File: config.mk
export PLATFORM = asap7
export DESIGN_NAME = lif_neuron_param
export DESIGN_NICKNAME = d
export VERILOG_FILES = /design/src/rtl/lif_neuron_param.sv
export SDC_FILE = /design/constraint.sdc
export NUM_CORES = 1
export LEC_CHECK = 0
export CAP_MARGIN = 40
export CORE_MARGIN = 2
export CORE_UTILIZATION = 60
export CORNER = WC
export DETAILED_ROUTE_END_ITERATION = 12
export DONT_BUFFER_PORTS = 1
export PLACE_DENSITY = 0.87
export SLEW_MARGIN = 15
export SYNTH_ARGS = -nofsm -noshare
export SYNTH_HDL_FRONTEND = slang
export SYNTH_SLANG_ARGS = --single-unit
File: constraint.sdc
# times in ps, capacitances in fF
create_clock -name clk -period 2080 [get_ports clk]
set_input_delay 208 -clock clk [delete_from_list [all_inputs] [get_ports clk]]
set_output_delay 208 -clock clk [all_outputs]
set_load 0.5 [all_outputs]
File: src/rtl/lif_neuron_param.sv
// lif_neuron_param
// Parametrised leaky integrate-and-fire neuron. Accumulates N_IN weighted
// synaptic spikes into a saturating unsigned membrane potential, applies a
// subtractive or proportional leak, and fires when the updated potential
// reaches the threshold. After firing, a refractory period ignores input for
// REFRAC enabled cycles.
//
// Ports:
//   clk         rising-edge clock
//   reset       synchronous active-high reset (overrides en)
//   en          timestep enable; low freezes membrane, state and counter
//   spike_in    per-synapse spike, bit i selects weight i
//   weights     packed signed weights, weight i at [i*W_WIDTH +: W_WIDTH]
//   threshold   unsigned firing threshold
//   leak_val    mode 0: subtract amount; mode 1: low bits are the shift
//   membrane    registered membrane potential
//   spike_out   registered one-cycle spike pulse
//   refractory  high while in the REFRACTORY state
//   sat         one-cycle pulse when the update clamped at the maximum
//
// Handshake: there is no valid/ready flow control. Every enabled edge
// (en=1) is one timestep that consumes spike_in/weights/threshold/leak_val
// as sampled on that edge; en=0 edges consume nothing and hold state.
module lif_neuron_param #(
  parameter int N_IN      = 4,
  parameter int W_WIDTH   = 8,
  parameter int V_WIDTH   = 12,
  parameter int REFRAC    = 2,
  parameter int LEAK_MODE = 0,
  parameter int V_RESET   = 0
) (
  input  logic                      clk,
  input  logic                      reset,
  input  logic                      en,
  input  logic [N_IN-1:0]           spike_in,
  input  logic [N_IN*W_WIDTH-1:0]   weights,
  input  logic [V_WIDTH-1:0]        threshold,
  input  logic [V_WIDTH-1:0]        leak_val,
  output logic [V_WIDTH-1:0]        membrane,
  output logic                      spike_out,
  output logic                      refractory,
  output logic                      sat
);

  // Full-width synaptic sum: N_IN signed weights can never overflow this.
  localparam int SW  = W_WIDTH + $clog2(N_IN) + 1;
  // Signed update width: covers the unsigned potential plus the sum.
  localparam int NW  = ((V_WIDTH > SW) ? V_WIDTH : SW) + 2;
  localparam int SHW = $clog2(V_WIDTH) + 1;
  localparam int RCW = (REFRAC < 2) ? 1 : $clog2(REFRAC + 1);

  localparam logic [V_WIDTH-1:0] V_MAX   = '1;
  localparam logic [V_WIDTH-1:0] V_RST   = V_WIDTH'(V_RESET);
  localparam logic [RCW-1:0]     CNT_INI = RCW'(REFRAC);

  typedef enum logic {
    INTEGRATE  = 1'b0,
    REFRACTORY = 1'b1
  } state_t;

  state_t               state, state_nxt;
  logic [RCW-1:0]       cnt, cnt_nxt;
  logic [V_WIDTH-1:0]   membrane_nxt;
  logic                 spike_nxt;
  logic                 sat_nxt;

  logic signed [SW-1:0] syn_sum;
  logic [V_WIDTH-1:0]   leaked;
  logic [SHW-1:0]       shamt;
  logic signed [NW-1:0] upd;
  logic [V_WIDTH-1:0]   upd_clamped;
  logic                 upd_sat;

  // Weighted sum of active synapses, each weight sign-extended to SW bits.
  always_comb begin
    syn_sum = '0;
    for (int i = 0; i < N_IN; i++) begin
      if (spike_in[i]) begin
        syn_sum = syn_sum + $signed({{(SW-W_WIDTH){weights[i*W_WIDTH+W_WIDTH-1]}},
                                     weights[i*W_WIDTH +: W_WIDTH]});
      end
    end
  end

  // Leak. In proportional mode a shift of 0 removes everything and a shift
  // of V_WIDTH or more shifts v to zero, leaving v unchanged.
  always_comb begin
    shamt  = leak_val[SHW-1:0];
    leaked = '0;
    if (LEAK_MODE == 0) begin
      leaked = (membrane > leak_val) ? (membrane - leak_val) : '0;
    end else begin
      leaked = membrane - (membrane >> shamt);
    end
  end

  // Signed update and clamp into [0, 2^V_WIDTH-1].
  always_comb begin
    upd = $signed({{(NW-V_WIDTH){1'b0}}, leaked})
        + $signed({{(NW-SW){syn_sum[SW-1]}}, syn_sum});
    upd_clamped = upd[V_WIDTH-1:0];
    upd_sat     = 1'b0;
    if (upd < 0) begin
      upd_clamped = '0;
    end else if (upd > $signed({{(NW-V_WIDTH){1'b0}}, V_MAX})) begin
      upd_clamped = V_MAX;
      upd_sat     = 1'b1;
    end
  end

  // Next-state and next-output logic.
  always_comb begin
    state_nxt    = state;
    cnt_nxt      = cnt;
    membrane_nxt = membrane;
    spike_nxt    = 1'b0;
    sat_nxt      = 1'b0;
    if (en) begin
      case (state)
        INTEGRATE: begin
          sat_nxt = upd_sat;
          // Threshold compares against the clamped new potential.
          if (upd_clamped >= threshold) begin
            spike_nxt    = 1'b1;
            membrane_nxt = V_RST;
            if (REFRAC > 0) begin
              state_nxt = REFRACTORY;
              cnt_nxt   = CNT_INI;
            end
          end else begin
            membrane_nxt = upd_clamped;
          end
        end
        REFRACTORY: begin
          membrane_nxt = V_RST;
          cnt_nxt      = cnt - 1'b1;
          if (cnt <= RCW'(1)) begin
            cnt_nxt   = '0;
            state_nxt = INTEGRATE;
          end
        end
        default: state_nxt = INTEGRATE;
      endcase
    end
  end

  always_ff @(posedge clk) begin
    if (reset) begin
      state     <= INTEGRATE;
      cnt       <= '0;
      membrane  <= '0;
      spike_out <= 1'b0;
      sat       <= 1'b0;
    end else begin
      state     <= state_nxt;
      cnt       <= cnt_nxt;
      membrane  <= membrane_nxt;
      spike_out <= spike_nxt;
      sat       <= sat_nxt;
    end
  end

  assign refractory = (state == REFRACTORY);

endmodule

[After elaboration in Yosys (flattened, before gate mapping)]
Index checks and enable logic that the tools add are counted.
W data, S select, Z words.
Storage, ports and cells
  register bits after elaboration: 17
  latch bits: 0
  RAM bits: 0
  memory bits (read-only): 0
  input port bits: 63
  output and inout bits: 15
  logic and storage cells: 38
  memories: 0
Cells by class
  $add $sub $neg: 6
  $mul: 0
  divide/modulo/power cells: 0
  magnitude comparators: 5
  equality and inequality tests: 1
  shift-type cells: 0
  muxes and demuxes: 16
  bitwise gates (word level): 2
  reductions and logical operators: 3
Operators by type and width (count)
  $mux W12: 4
  $mux W11: 4
  $add A11 B8 Y11: 3
  $pmux W12 S2: 1
  $add A13 B11 Y14: 1
  $gt A14 B13 Y1 const B: 1
  $lt A14 B1 Y1 const B: 1
  $ge A12 B12 Y1: 1
  $gt A12 B12 Y1: 1
  $sub A12 B12 Y12: 1
  $mux W2: 2
  $pmux W2 S2: 1
  $reduce_or A4 Y1: 1
  $mux W1: 3
  $reduce_or A3 Y1: 1
  $le A2 B1 Y1 const B: 1
  $ne A2 B2 Y1 const B: 1
  $not A1 Y1: 2
  $pmux W1 S2: 1
  $reduce_and A2 Y1: 1
  $sub A2 B1 Y2 const B: 1

[Depth between registers and ports, before layout]
Gate-level depths: netlist of run 1.
  depth in word-level cells: 14
  gate-level depth with buffers: 38
  depth with buffers taken out: 35

[Least setup slack after synthesis of run 1]
No wires, ideal clock.
  kind: input port to flip-flop
  start: in spike_in[0]
  end: reg membrane[1]
  library setup time: 27.3 ps
  arrival time: 1800.0 ps
  data required time: 2052.7 ps
  setup slack: 252.7 ps
  stages on the path: 36
  buffers on the path: 6
  cells stage by stage: BUFx6f > BUFx4f > BUFx3 > AND3x1 > INVx1 > FAx1 > AO21x1 > FAx1 > FAx1 > INVx1 > FAx1 > AND2x2 > OR4x1 > AO22x1 > AND4x1 > OR4x1 > AND2x2 > MAJx2 > MAJx2 > FAx1 > AO21x1 > INVx1 > OR3x1 > NOR2x1 > OA21x2 > XNOR2x2 > BUFx2 > AND3x1 > INVx1 > AO21x1 > AO22x1 > AO32x1 > AOI21x1 > BUFx6f > AO32x1 > BUFx3
Between the ends
  longest elaborated chain between the ends: 14
  elaborated cells between the ends (all ways): 15
  those cells by class: add/sub (4); order compare (3); mux (8)
RTL lines
  from (decl): RTL line 35  | input logic [N_IN-1:0] spike_in,
  $mux W11 *: RTL line 78  | if (spike_in[i]) begin
  $add A11 B8 Y11: RTL line 79  | syn_sum = syn_sum + $signed({{(SW-W_WIDTH){weights[i*W_WIDTH+W_WIDTH-1]}},
  $mux W11 *: RTL line 78
  $add A11 B8 Y11: RTL line 79
  $mux W11 *: RTL line 78
  $add A11 B8 Y11: RTL line 79
  $mux W11 *: RTL line 78
  $add A13 B11 Y14 *: RTL line 100  | + $signed({{(NW-SW){syn_sum[SW-1]}}, syn_sum});
  $gt A14 B13 Y1: RTL line 105  | end else if (upd > $signed({{(NW-V_WIDTH){1'b0}}, V_MAX})) begin
  $mux W12: RTL line 105
  $mux W12 *: RTL line 103  | if (upd < 0) begin
  $ge A12 B12 Y1: RTL line 123  | if (upd_clamped >= threshold) begin
  $mux W12 *: RTL line 123
  $pmux W12 S2 *: RTL line 119  | case (state)
  to (signal assigned): RTL line 157  | membrane <= membrane_nxt;
  to (decl): RTL line 39  | output logic [V_WIDTH-1:0] membrane,
Every way passes the cells marked *; elsewhere a longest branch is shown, timed or not.
A chain may end at the register's enable or synchronous reset.

[Final worst setup path of run 1]
  start: in spike_in[0]
  end: reg membrane[3]
The elaborated chain is that of the path after synthesis.

==> flow_metrics.tcl, run 1 <==
set metrics [dict create \
    clk_pin_slew_worst_paths_ps 32 \
    dp.final_hpwl_um 1270 \
    critical_path_class "input port to flip-flop" \
    htreeDepth 1 \
    place_congestion 0.570 \
    setup_viol 0 \
    cts_root_buf "BUFx4" \
    grtUsagem2 0.148 \
    busiest_layer "M3" \
    drive_above_1_share 0.319 \
    slew_viol_final 0 \
    wl_per_cell_um 2.22 \
    ys_seq_area_frac 0.0718 \
    worst_slew_pin_slew_ps 203 \
    relSlewSlack 0.365 \
    hold_violations 0 \
    final_antenna_net_count 0 \
    setup_ws_ps 324 \
    dr.pass1.iters 4 \
    numClockSinks 17 \
    cp_max_fo 26 \
    peakVddDrop_mv 1.01 \
    critPathMaxStageDelay_ps 125 \
    dieArea_um2 217 \
    ys_ff_latch 17 \
    synth_area_um2 69.0 \
    m3_usage 0.181 \
    start_util 0.616 \
    fin_nets 675 \
    fin_crit_sh 0.844 \
    synth.distinct_cells 41 \
    maxCapViolCount 0 \
    post-place-ws_ps 256 \
    power_density_mw_per_mm2 971 \
    avgSynthCellArea_um2 0.111 \
    syn_inst 622 \
    grt_first_pass_wirelength_um 2360 \
    cts_tree "done" \
    crit_slowest_cell "OR4x1" \
    grt_overflow 0 \
    seq_area_um2 4.96 \
    crit_path_end_kind "flip-flop" \
    port_buffers 0 \
    dpl_cell_area_um2 68.0 \
    grt.m4_usage 0.0301 \
    power.leakage_nw 722 \
    ys.warnings.count 1 \
    holdCritPathClass "flip-flop to flip-flop" \
    clk_latency_ps 74 \
    path_common_cell "FAx1" \
    cp.required_ps 2133 \
    grt_use_total 0.0798 \
    grt_max_degree 27 \
    worstSetupStartpointType "input port" \
    dieHeight_um 14.7 \
    fin_tns_setup_ps 0 \
    drt_iter0_drc 175 \
    n_antenna_cell 0 \
    numCtsBuffers 3 \
    dieWidth_um 14.7 \
    cts_setup_buffers 0 \
    rsz0062_at_grt "false" \
    multi_input_area_um2 57.4 \
    skew_ps 4.50 \
    routed_wl_um 1480 \
    fin_util 0.612 \
    pin_count 78 \
    outcome "finished, final reports clean" \
    design_area_um2 68.5 \
    grt_pass1_vias 5146 \
    num_rows 39 \
    vias 5461 \
    fill_cells 569 \
    area_growth_pct -0.739 \
    cp.arrival_ps 1809 \
    cts_hold_buf 0 \
    synthesis.nets 707 \
    core_um2 112 \
    fmax_ghz 0.570 \
    post_cts_resized 0 \
    vias_per_cell 8.19 \
    layout_min_cycle_time_ps 1756 \
    drcViolationCount 0 \
    cts_max_path_buffers 2 \
]
layout make-up:
cell class / count / area share
inverter: 77 / 0.0491
clock buffer: 4 / 0.00745
sequential: 17 / 0.0723
tap: 78 / 0.0332
multi-input combinational: 491 / 0.838
metal layers:
metal  wire length, um  vias to the layer above
M7                   0                        -
M6                   0                        0
M5                 104                        4
M4                 177                       73
M3                 766                      406
M2                 431                     2866
M1                   -                     2112
layout by cell type, fill, tap and decap left out, drive strengths merged, types with 10 or more instances in the layout:
cell type and count:
NOR2 22, INV 77, OA21 28, AO32 20, AO21 30, AND3 32
OA211 10, OR4 22, OR3 35, FA 22, OR2 20, XOR2 12
NAND2 51, AND4 18, XNOR2 29, AND2 40, AO31 11, MAJ 16
DFFHQN 17
cell families (layout without fill, tap and decap cells):
kind of cell / count (synthesis) / after routing / share of synthesized area
xor+xnor: 41 / 41 / 0.0952
buf+inv: 114 / 81 / 0.0965
simple gates: 262 / 262 / 0.358
compound gates: 150 / 150 / 0.283
fa+ha+maj: 38 / 38 / 0.0955
flops: 17 / 17 / 0.0718
worst paths after layout:
check                            from                        to  slack (ps)  cells after the start
max reg2reg  membrane[0]$_SDFFE_PP0P_  membrane[3]$_SDFFE_PP0P_         412                     35
min reg2reg   refractory$_SDFFE_PP0P_   refractory$_SDFFE_PP0P_         116                      2
min           refractory$_SDFFE_PP0P_   refractory$_SDFFE_PP0P_         116                      2
max                       spike_in[0]  membrane[3]$_SDFFE_PP0P_         324                     30
through the flow:
| step | hold slack (ps) | cells | power (mW) |
|---|---|---|---|
| floorplan | 109 | 622 | 0.0587 |
| global placement | 112 | 663 | 0.0596 |
| detailed placement | 116 | 663 | 0.0605 |
| CTS | 116 | 667 | 0.0664 |
| global route | 118 | 667 | 0.0692 |
| finish | 116 | 667 | 0.0666 |
where the power goes:
part,switching [mW],internal (mW),total (mW)
clock network,0.00243,0.00360,0.00604
logic,0.0248,0.0244,0.0499
registers,0.00118,0.00941,0.0106
sequential cells by signal, summed over array words and instances, names as in the netlist:
name / flops
spike_out: 1
membrane: 12
cnt: 2
refractory: 1
sat: 1
cells in the mapped netlist:
| cell type | instances | area share |
|---|---|---|
| INVx1 | 77 | 0.049 |
| NAND2x1 | 50 | 0.063 |
| AND2x2 | 40 | 0.051 |
| OR3x1 | 35 | 0.044 |
| AND3x1 | 31 | 0.039 |
| AO21x1 | 30 | 0.038 |
| XNOR2x2 | 29 | 0.067 |
| OA21x2 | 28 | 0.041 |
| FAx1 | 22 | 0.065 |
| NOR2x1 | 22 | 0.028 |
| OR4x1 | 22 | 0.033 |
| AO32x1 | 20 | 0.034 |
| BUFx2 | 20 | 0.021 |
| OR2x2 | 20 | 0.025 |
| AND4x1 | 18 | 0.027 |
| DFFHQNx1 | 17 | 0.072 |
| MAJx2 | 16 | 0.030 |
| XOR2x2 | 12 | 0.028 |
| AO31x2 | 11 | 0.037 |
| BUFx3 | 10 | 0.013 |
| OA211x2 | 10 | 0.017 |
| OAI21x1 | 9 | 0.015 |
| AND5x1 | 8 | 0.014 |
| AOI211x1 | 8 | 0.020 |
| OA31x2 | 8 | 0.025 |
| AOI21x1 | 7 | 0.012 |
| AO221x1 | 6 | 0.013 |
| NAND3x1 | 6 | 0.014 |
| OR5x1 | 6 | 0.010 |
| BUFx6f | 5 | 0.011 |
| AO211x2 | 3 | 0.010 |
| AO22x1 | 3 | 0.0057 |
| BUFx4f | 2 | 0.0034 |
| OA22x2 | 2 | 0.0042 |
| OA33x2 | 2 | 0.0042 |
| OAI22x1 | 2 | 0.0042 |
| AND3x2 | 1 | 0.0015 |
| AND5x2 | 1 | 0.0042 |
| AOI22x1 | 1 | 0.0021 |
| NAND2x2 | 1 | 0.0021 |
| NOR3x1 | 1 | 0.0023 |
critical path, delay by kind of cell:
family                   cells  cell delay (ps)
AND/OR/NAND/NOR             11              594
AO/OA/AOI/OAI                8              417
adder cells (fa/ha/maj)      7              396
XOR/XNOR                     1               91
buffers and inverters        3               90
No activity file was read; power rests on OpenSTA's default activity.
==> run 2: changes to the inputs <==
--- a/config.mk
+++ b/config.mk
@@ -7,11 +7,11 @@
 export LEC_CHECK = 0
 export CAP_MARGIN = 40
 export CORE_MARGIN = 2
-export CORE_UTILIZATION = 60
+export CORE_UTILIZATION = 59
 export CORNER = WC
 export DETAILED_ROUTE_END_ITERATION = 12
 export DONT_BUFFER_PORTS = 1
-export PLACE_DENSITY = 0.87
+export PLACE_DENSITY = 0.89
 export SLEW_MARGIN = 15
 export SYNTH_ARGS = -nofsm -noshare
 export SYNTH_HDL_FRONTEND = slang
==> constraint.sdc (replaced) <==
# times in ps, capacitances in fF
create_clock -name clk -period 1480 [get_ports clk]
set_input_delay 148 -clock clk [delete_from_list [all_inputs] [get_ports clk]]
set_output_delay 148 -clock clk [all_outputs]
set_load 0.5 [all_outputs]
==> flow_metrics.tcl, run 2 (synthesis gave the netlist of run 1 again) <==
set metrics [dict create \
    worst_slew_pin_slew_ps 154 \
    dieWidth_um 14.8 \
    m3_usage 0.193 \
    holdCritPathClass "input port to flip-flop" \
    place_congestion 0.568 \
    start_util 0.610 \
    skew_ps 5.43 \
    hold_depth 1 \
    port_buffers 0 \
    grt_use_total 0.0837 \
    clk_pin_slew_worst_paths_ps 35 \
    fmax_ghz 0.668 \
    fin_nets 766 \
    slew_viol_final 0 \
    busiest_layer "M3" \
    r2r_start "membrane[0]$_SDFFE_PP0P_" \
    dpl_cell_area_um2 74.7 \
    final_antenna_net_count 0 \
    design_area_um2 75.7 \
    maxCapViolCount 0 \
    layout_common_cells "79 x BUFx2, 75 x INVx1, 50 x NAND2x1" \
    dp.final_hpwl_um 1350 \
    cp.required_ps 1534 \
    final_common_cell "BUFx2" \
    cts_root_buf "BUFx4" \
    holdWs_ps 57.7 \
    r2r-end "refractory$_SDFFE_PP0P_" \
    cts_max_path_buffers 2 \
    htreeDepth 1 \
    dieHeight_um 14.8 \
    grt_max_degree 27 \
    reg_top3 "membrane x12, cnt x2" \
    setup_ws_ps -16.7 \
    grt_pass1_vias 5603 \
    crit_path_end_kind "flip-flop" \
    layout_min_cycle_time_ps 1497 \
    cts_tree "done" \
    numClockSinks 17 \
    outcome "complete, but fails checks" \
    peakVddDrop_mv 1.61 \
    drt_iter0_drc 220 \
    fin_tns_setup_ps -195 \
    power.leakage_nw 862 \
    violations "negative setup slack" \
    reg2reg_slack_ps -17 \
    core_um2 113 \
    grt.m4_usage 0.0307 \
    worstSetupStartpointType "flip-flop" \
    vias 5982 \
    grtUsagem2 0.156 \
    fin_crit_sh 1.01 \
    routed_wl_um 1580 \
    crit_slowest_cell "DFFHQNx1" \
    cp.arrival_ps 1551 \
    cp_max_fo 14 \
    drive_above_1_share 0.416 \
    n_antenna_cell 0 \
    critPathMaxStageDelay_ps 84 \
    critical_path_class "flip-flop to flip-flop" \
    dr.pass1.iters 4 \
    relSlewSlack 0.517 \
    clk_latency_ps 75 \
    num_rows 39 \
    dieArea_um2 220 \
    hold_violations 0 \
    vias_per_cell 7.89 \
    rsz0062_at_grt "true" \
    path_common_cell "FAx1" \
    wl_per_cell_um 2.09 \
    r2r_cells 36 \
    area_growth_pct 9.72 \
    pin_count 78 \
    min_from "reset" \
    power_density_mw_per_mm2 1420 \
    numCtsBuffers 3 \
    largest_register_ffs 12 \
    drcViolationCount 0 \
    setup_viol 16 \
    worstHoldEndpoint "refractory$_SDFFE_PP0P_" \
    regMostFlops "membrane" \
    grt_first_pass_wirelength_um 2510 \
    grt_overflow 0 \
]
## run 2: cell count changes in the layout (fill, tap and decap cells not counted)
cell	delta
INVx1	-2
AO21x2	+1
BUFx10	-1
INVx2	+2
BUFx3	+10
BUFx24	+1
BUFx6f	+2
AO21x1	-1
AND3x2	+1
BUFx2	+79
AND3x1	-1
## run 2: worst max-delay path by stage
stage / start / to
2_1_floorplan: spike_in[0] / membrane[1]$_SDFFE_PP0P_
3_3_place_gp: spike_in[0] / cnt[1]$_SDFFE_PP0P_
3_5_place_dp: spike_in[0] / cnt[1]$_SDFFE_PP0P_
4_1_cts: membrane[0]$_SDFFE_PP0P_ / refractory$_SDFFE_PP0P_
5_1_grt: membrane[0]$_SDFFE_PP0P_ / refractory$_SDFFE_PP0P_
6_report: membrane[0]$_SDFFE_PP0P_ / refractory$_SDFFE_PP0P_
## run 2: metal layers
| layer | wire (um) | share of wire |
|---|---|---|
| M2 | 457 | 0.29 |
| M3 | 823 | 0.52 |
| M4 | 197 | 0.12 |
| M5 | 105 | 0.066 |
| M6 | 0 | 0 |
| M7 | 0 | 0 |
## run 2: what timing repair did
action,in CTS,in global routing
pin swaps,1,1
setup endpoints to repair,16,16
hold buffers,0,0
resized for setup,3,0
setup buffers,0,4
## run 2: area by class of cell
type                       count  area (um^2)
multi-input combinational    491         57.4
timing repair buffer          91         6.93
sequential                    17         4.96
fill                         507         37.4
clock buffer                   4        0.744
inverter                      77         3.40
tap                           78         2.27
## run 2: worst max-delay path: cells and delay by family (launching register included)
family / cells / cell delay [ps]
xor gates and xnor gates: 1 / 50
and+or+nand+nor: 8 / 365
buffers and inverters: 9 / 273
DFF: 1 / 84
AOI/OAI and AO/OA: 7 / 273
adders and majority gates: 11 / 424
## run 2: power by group
group / switching, mW / internal, mW
registers: 0.00166 / 0.0132
clock network: 0.00379 / 0.00816
logic: 0.0377 / 0.0420
total: 0.0431 / 0.0634
## run 2: through the flow
step | instances | setup WS [ps] | utilization | power, mW
finish | 758 | -16.7 | 0.669 | 0.107
global route | 758 | -78.4 | 0.669 | 0.111
CTS | 754 | -17.3 | 0.667 | 0.106
detailed placement | 750 | -85.1 | 0.660 | 0.0945
global placement | 750 | -56.5 | 0.660 | 0.0928
floorplan | 622 | -219 | - | 0.0828
==> run 3: changes to the inputs <==
--- a/config.mk
+++ b/config.mk
@@ -6,12 +6,14 @@
 export NUM_CORES = 1
 export LEC_CHECK = 0
 export CAP_MARGIN = 40
+export CELL_PAD_IN_SITES_DETAIL_PLACEMENT = 2
+export CELL_PAD_IN_SITES_GLOBAL_PLACEMENT = 2
 export CORE_MARGIN = 2
-export CORE_UTILIZATION = 59
+export CORE_UTILIZATION = 37
 export CORNER = WC
 export DETAILED_ROUTE_END_ITERATION = 12
 export DONT_BUFFER_PORTS = 1
-export PLACE_DENSITY = 0.89
+export PLACE_DENSITY = 0.9
 export SLEW_MARGIN = 15
 export SYNTH_ARGS = -nofsm -noshare
 export SYNTH_HDL_FRONTEND = slang
==> flow_metrics.tcl, run 3 (synthesis gave the netlist of run 1 again) <==
set metrics [dict create \
    fmax_ghz 0.665 \
    rsz0062_at_grt "true" \
    crit_family "buffers and inverters" \
    final_common_cell "BUFx2" \
    wl_m2_um 647 \
    r2r_cells 35 \
    dieArea_um2 312 \
    numCtsBuffers 3 \
    violations "negative setup slack" \
    fin_crit_sh 1.02 \
    place_congestion 0.579 \
    cts_root_buf "BUFx4" \
    crit_slowest_cell "FAx1" \
    cp.required_ps 1532 \
    holdCritPathClass "input port to flip-flop" \
    slew_viol_final 0 \
    dr_wl_m3_um 1090 \
    port_buffers 0 \
    final_antenna_net_count 0 \
    dpl_cell_area_um2 76.9 \
    maxCapViolCount 0 \
    skew_ps 4.64 \
    htreeDepth 1 \
    worst_slew_pin_slew_ps 157 \
    wl_per_cell_um 2.55 \
    largest_register_ffs 12 \
    cp_max_fo 26 \
    relSlewSlack 0.509 \
    cp-startpoint "spike_in[0]" \
    layout_min_cycle_time_ps 1504 \
    fin_nets 788 \
    reg_top3 "membrane x12, cnt x2" \
    cts_hold_buf 0 \
    cp.depth 35 \
    core_um2 179 \
    regMostFlops "membrane" \
    numClockSinks 17 \
    hold_violations 0 \
    fin_tns_setup_ps -338 \
    dieWidth_um 17.7 \
    worstSetupStartpointType "input port" \
    drt_iter0_drc 102 \
    cp.arrival_ps 1557 \
    dieHeight_um 17.7 \
    cts_max_path_buffers 2 \
    grt_first_pass_wirelength_um 3130 \
    grt_use_total 0.0768 \
    dr.pass1.iters 4 \
    r2r-end "membrane[8]$_SDFFE_PP0P_" \
    critical_path_class "input port to flip-flop" \
    design_area_um2 77.8 \
    start_util 0.385 \
    critPathMaxStageDelay_ps 62 \
    routed_wl_um 2040 \
    total_power_mw 0.108 \
    critPathCapture "membrane[8]$_SDFFE_PP0P_" \
    drive_above_1_share 0.432 \
    grt_max_degree 27 \
    post-place-ws_ps -119 \
    area_growth_pct 12.6 \
    dr_wl_m4_um 188 \
    layout_common_cells "99 x BUFx2, 76 x INVx1, 50 x NAND2x1" \
    grt_overflow 0 \
    power_density_mw_per_mm2 1390 \
    n_antenna_cell 0 \
    crit_path_end_kind "flip-flop" \
    setup_ws_ps -24.5 \
    fin_util 0.434 \
    power.leakage_nw 885 \
    cts_tree "done" \
    vias_per_cell 7.56 \
    drcViolationCount 0 \
    setup_viol 16 \
    clk_latency_ps 75 \
    num_rows 49 \
    grt_pass1_vias 6170 \
    clk_pin_slew_worst_paths_ps 33 \
    crit_buf_inv 10 \
    dp.final_hpwl_um 1810 \
    pin_count 78 \
    outcome "complete, but fails checks" \
    vias 6044 \
    reg2reg_slack_ps -24 \
    r2r_start "membrane[0]$_SDFFE_PP0P_" \
    peakVddDrop_mv 0.392 \
]
==> run 3: worst min path at each step <==
| stage | start | to | slack (ps) | cells after the start |
|---|---|---|---|---|
| floorplan | refractory$_SDFFE_PP0P_ | refractory$_SDFFE_PP0P_ | 109 | 2 |
| global placement | refractory$_SDFFE_PP0P_ | refractory$_SDFFE_PP0P_ | 114 | 2 |
| detailed placement | refractory$_SDFFE_PP0P_ | refractory$_SDFFE_PP0P_ | 118 | 2 |
| CTS | reset | refractory$_SDFFE_PP0P_ | 60 | 1 |
| global route | reset | refractory$_SDFFE_PP0P_ | 58 | 1 |
| finish | reset | refractory$_SDFFE_PP0P_ | 59 | 1 |
==> run 3: power breakdown <==
part / total, mW / leakage (nW) / internal [mW] / switching [mW]
Clock: 0.00875 / 9.19 / 0.00507 / 0.00367
Sequential: 0.0150 / 44.2 / 0.0132 / 0.00170
Combinational: 0.0841 / 832 / 0.0436 / 0.0396
Total: 0.108 / 885 / 0.0619 / 0.0450
==> run 3: final cells by class <==
class / instances / area (um^2)
tap: 98 / 2.86
multi-input combinational: 491 / 57.4
inverter: 77 / 3.38
fill: 1197 / 102
clock buffer: 4 / 0.510
sequential: 17 / 4.96
timing repair buffer: 113 / 8.62
==> run 3: per-layer routing <==
metal / vias to the layer above / share of wire / GRT usage
M7: - / 0 / 0
M6: 0 / 0 / 0
M5: 2 / 0.055 / 0.0238
M4: 66 / 0.092 / 0.0247
M3: 308 / 0.53 / 0.181
M2: 3330 / 0.32 / 0.138
M1: 2338 / - / -
==> run 3: timing repair <==
item                                    4_1_cts  5_1_grt
setup buffers                                 2        2
resized for setup                             1        0
pin swaps                                     2        2
endpoints found under the setup margin       16       16
hold endpoints to repair                      0        0
==> run 3: worst reg2reg max path, delay by kind of cell, from the launching register on <==
kind	cells	stage delay (ps)
buf+inv	8	240
compound gates	7	311
flops	1	91
fa+ha+maj	11	426
simple gates	8	366
xor+xnor	1	49
==> run 3: stage by stage <==
step,hold WS [ps],instances
after floorplan,109,622
after global placement,114,792
after detailed placement,118,792
after CTS,60.2,798
after global routing,58.4,800
final,59.4,800
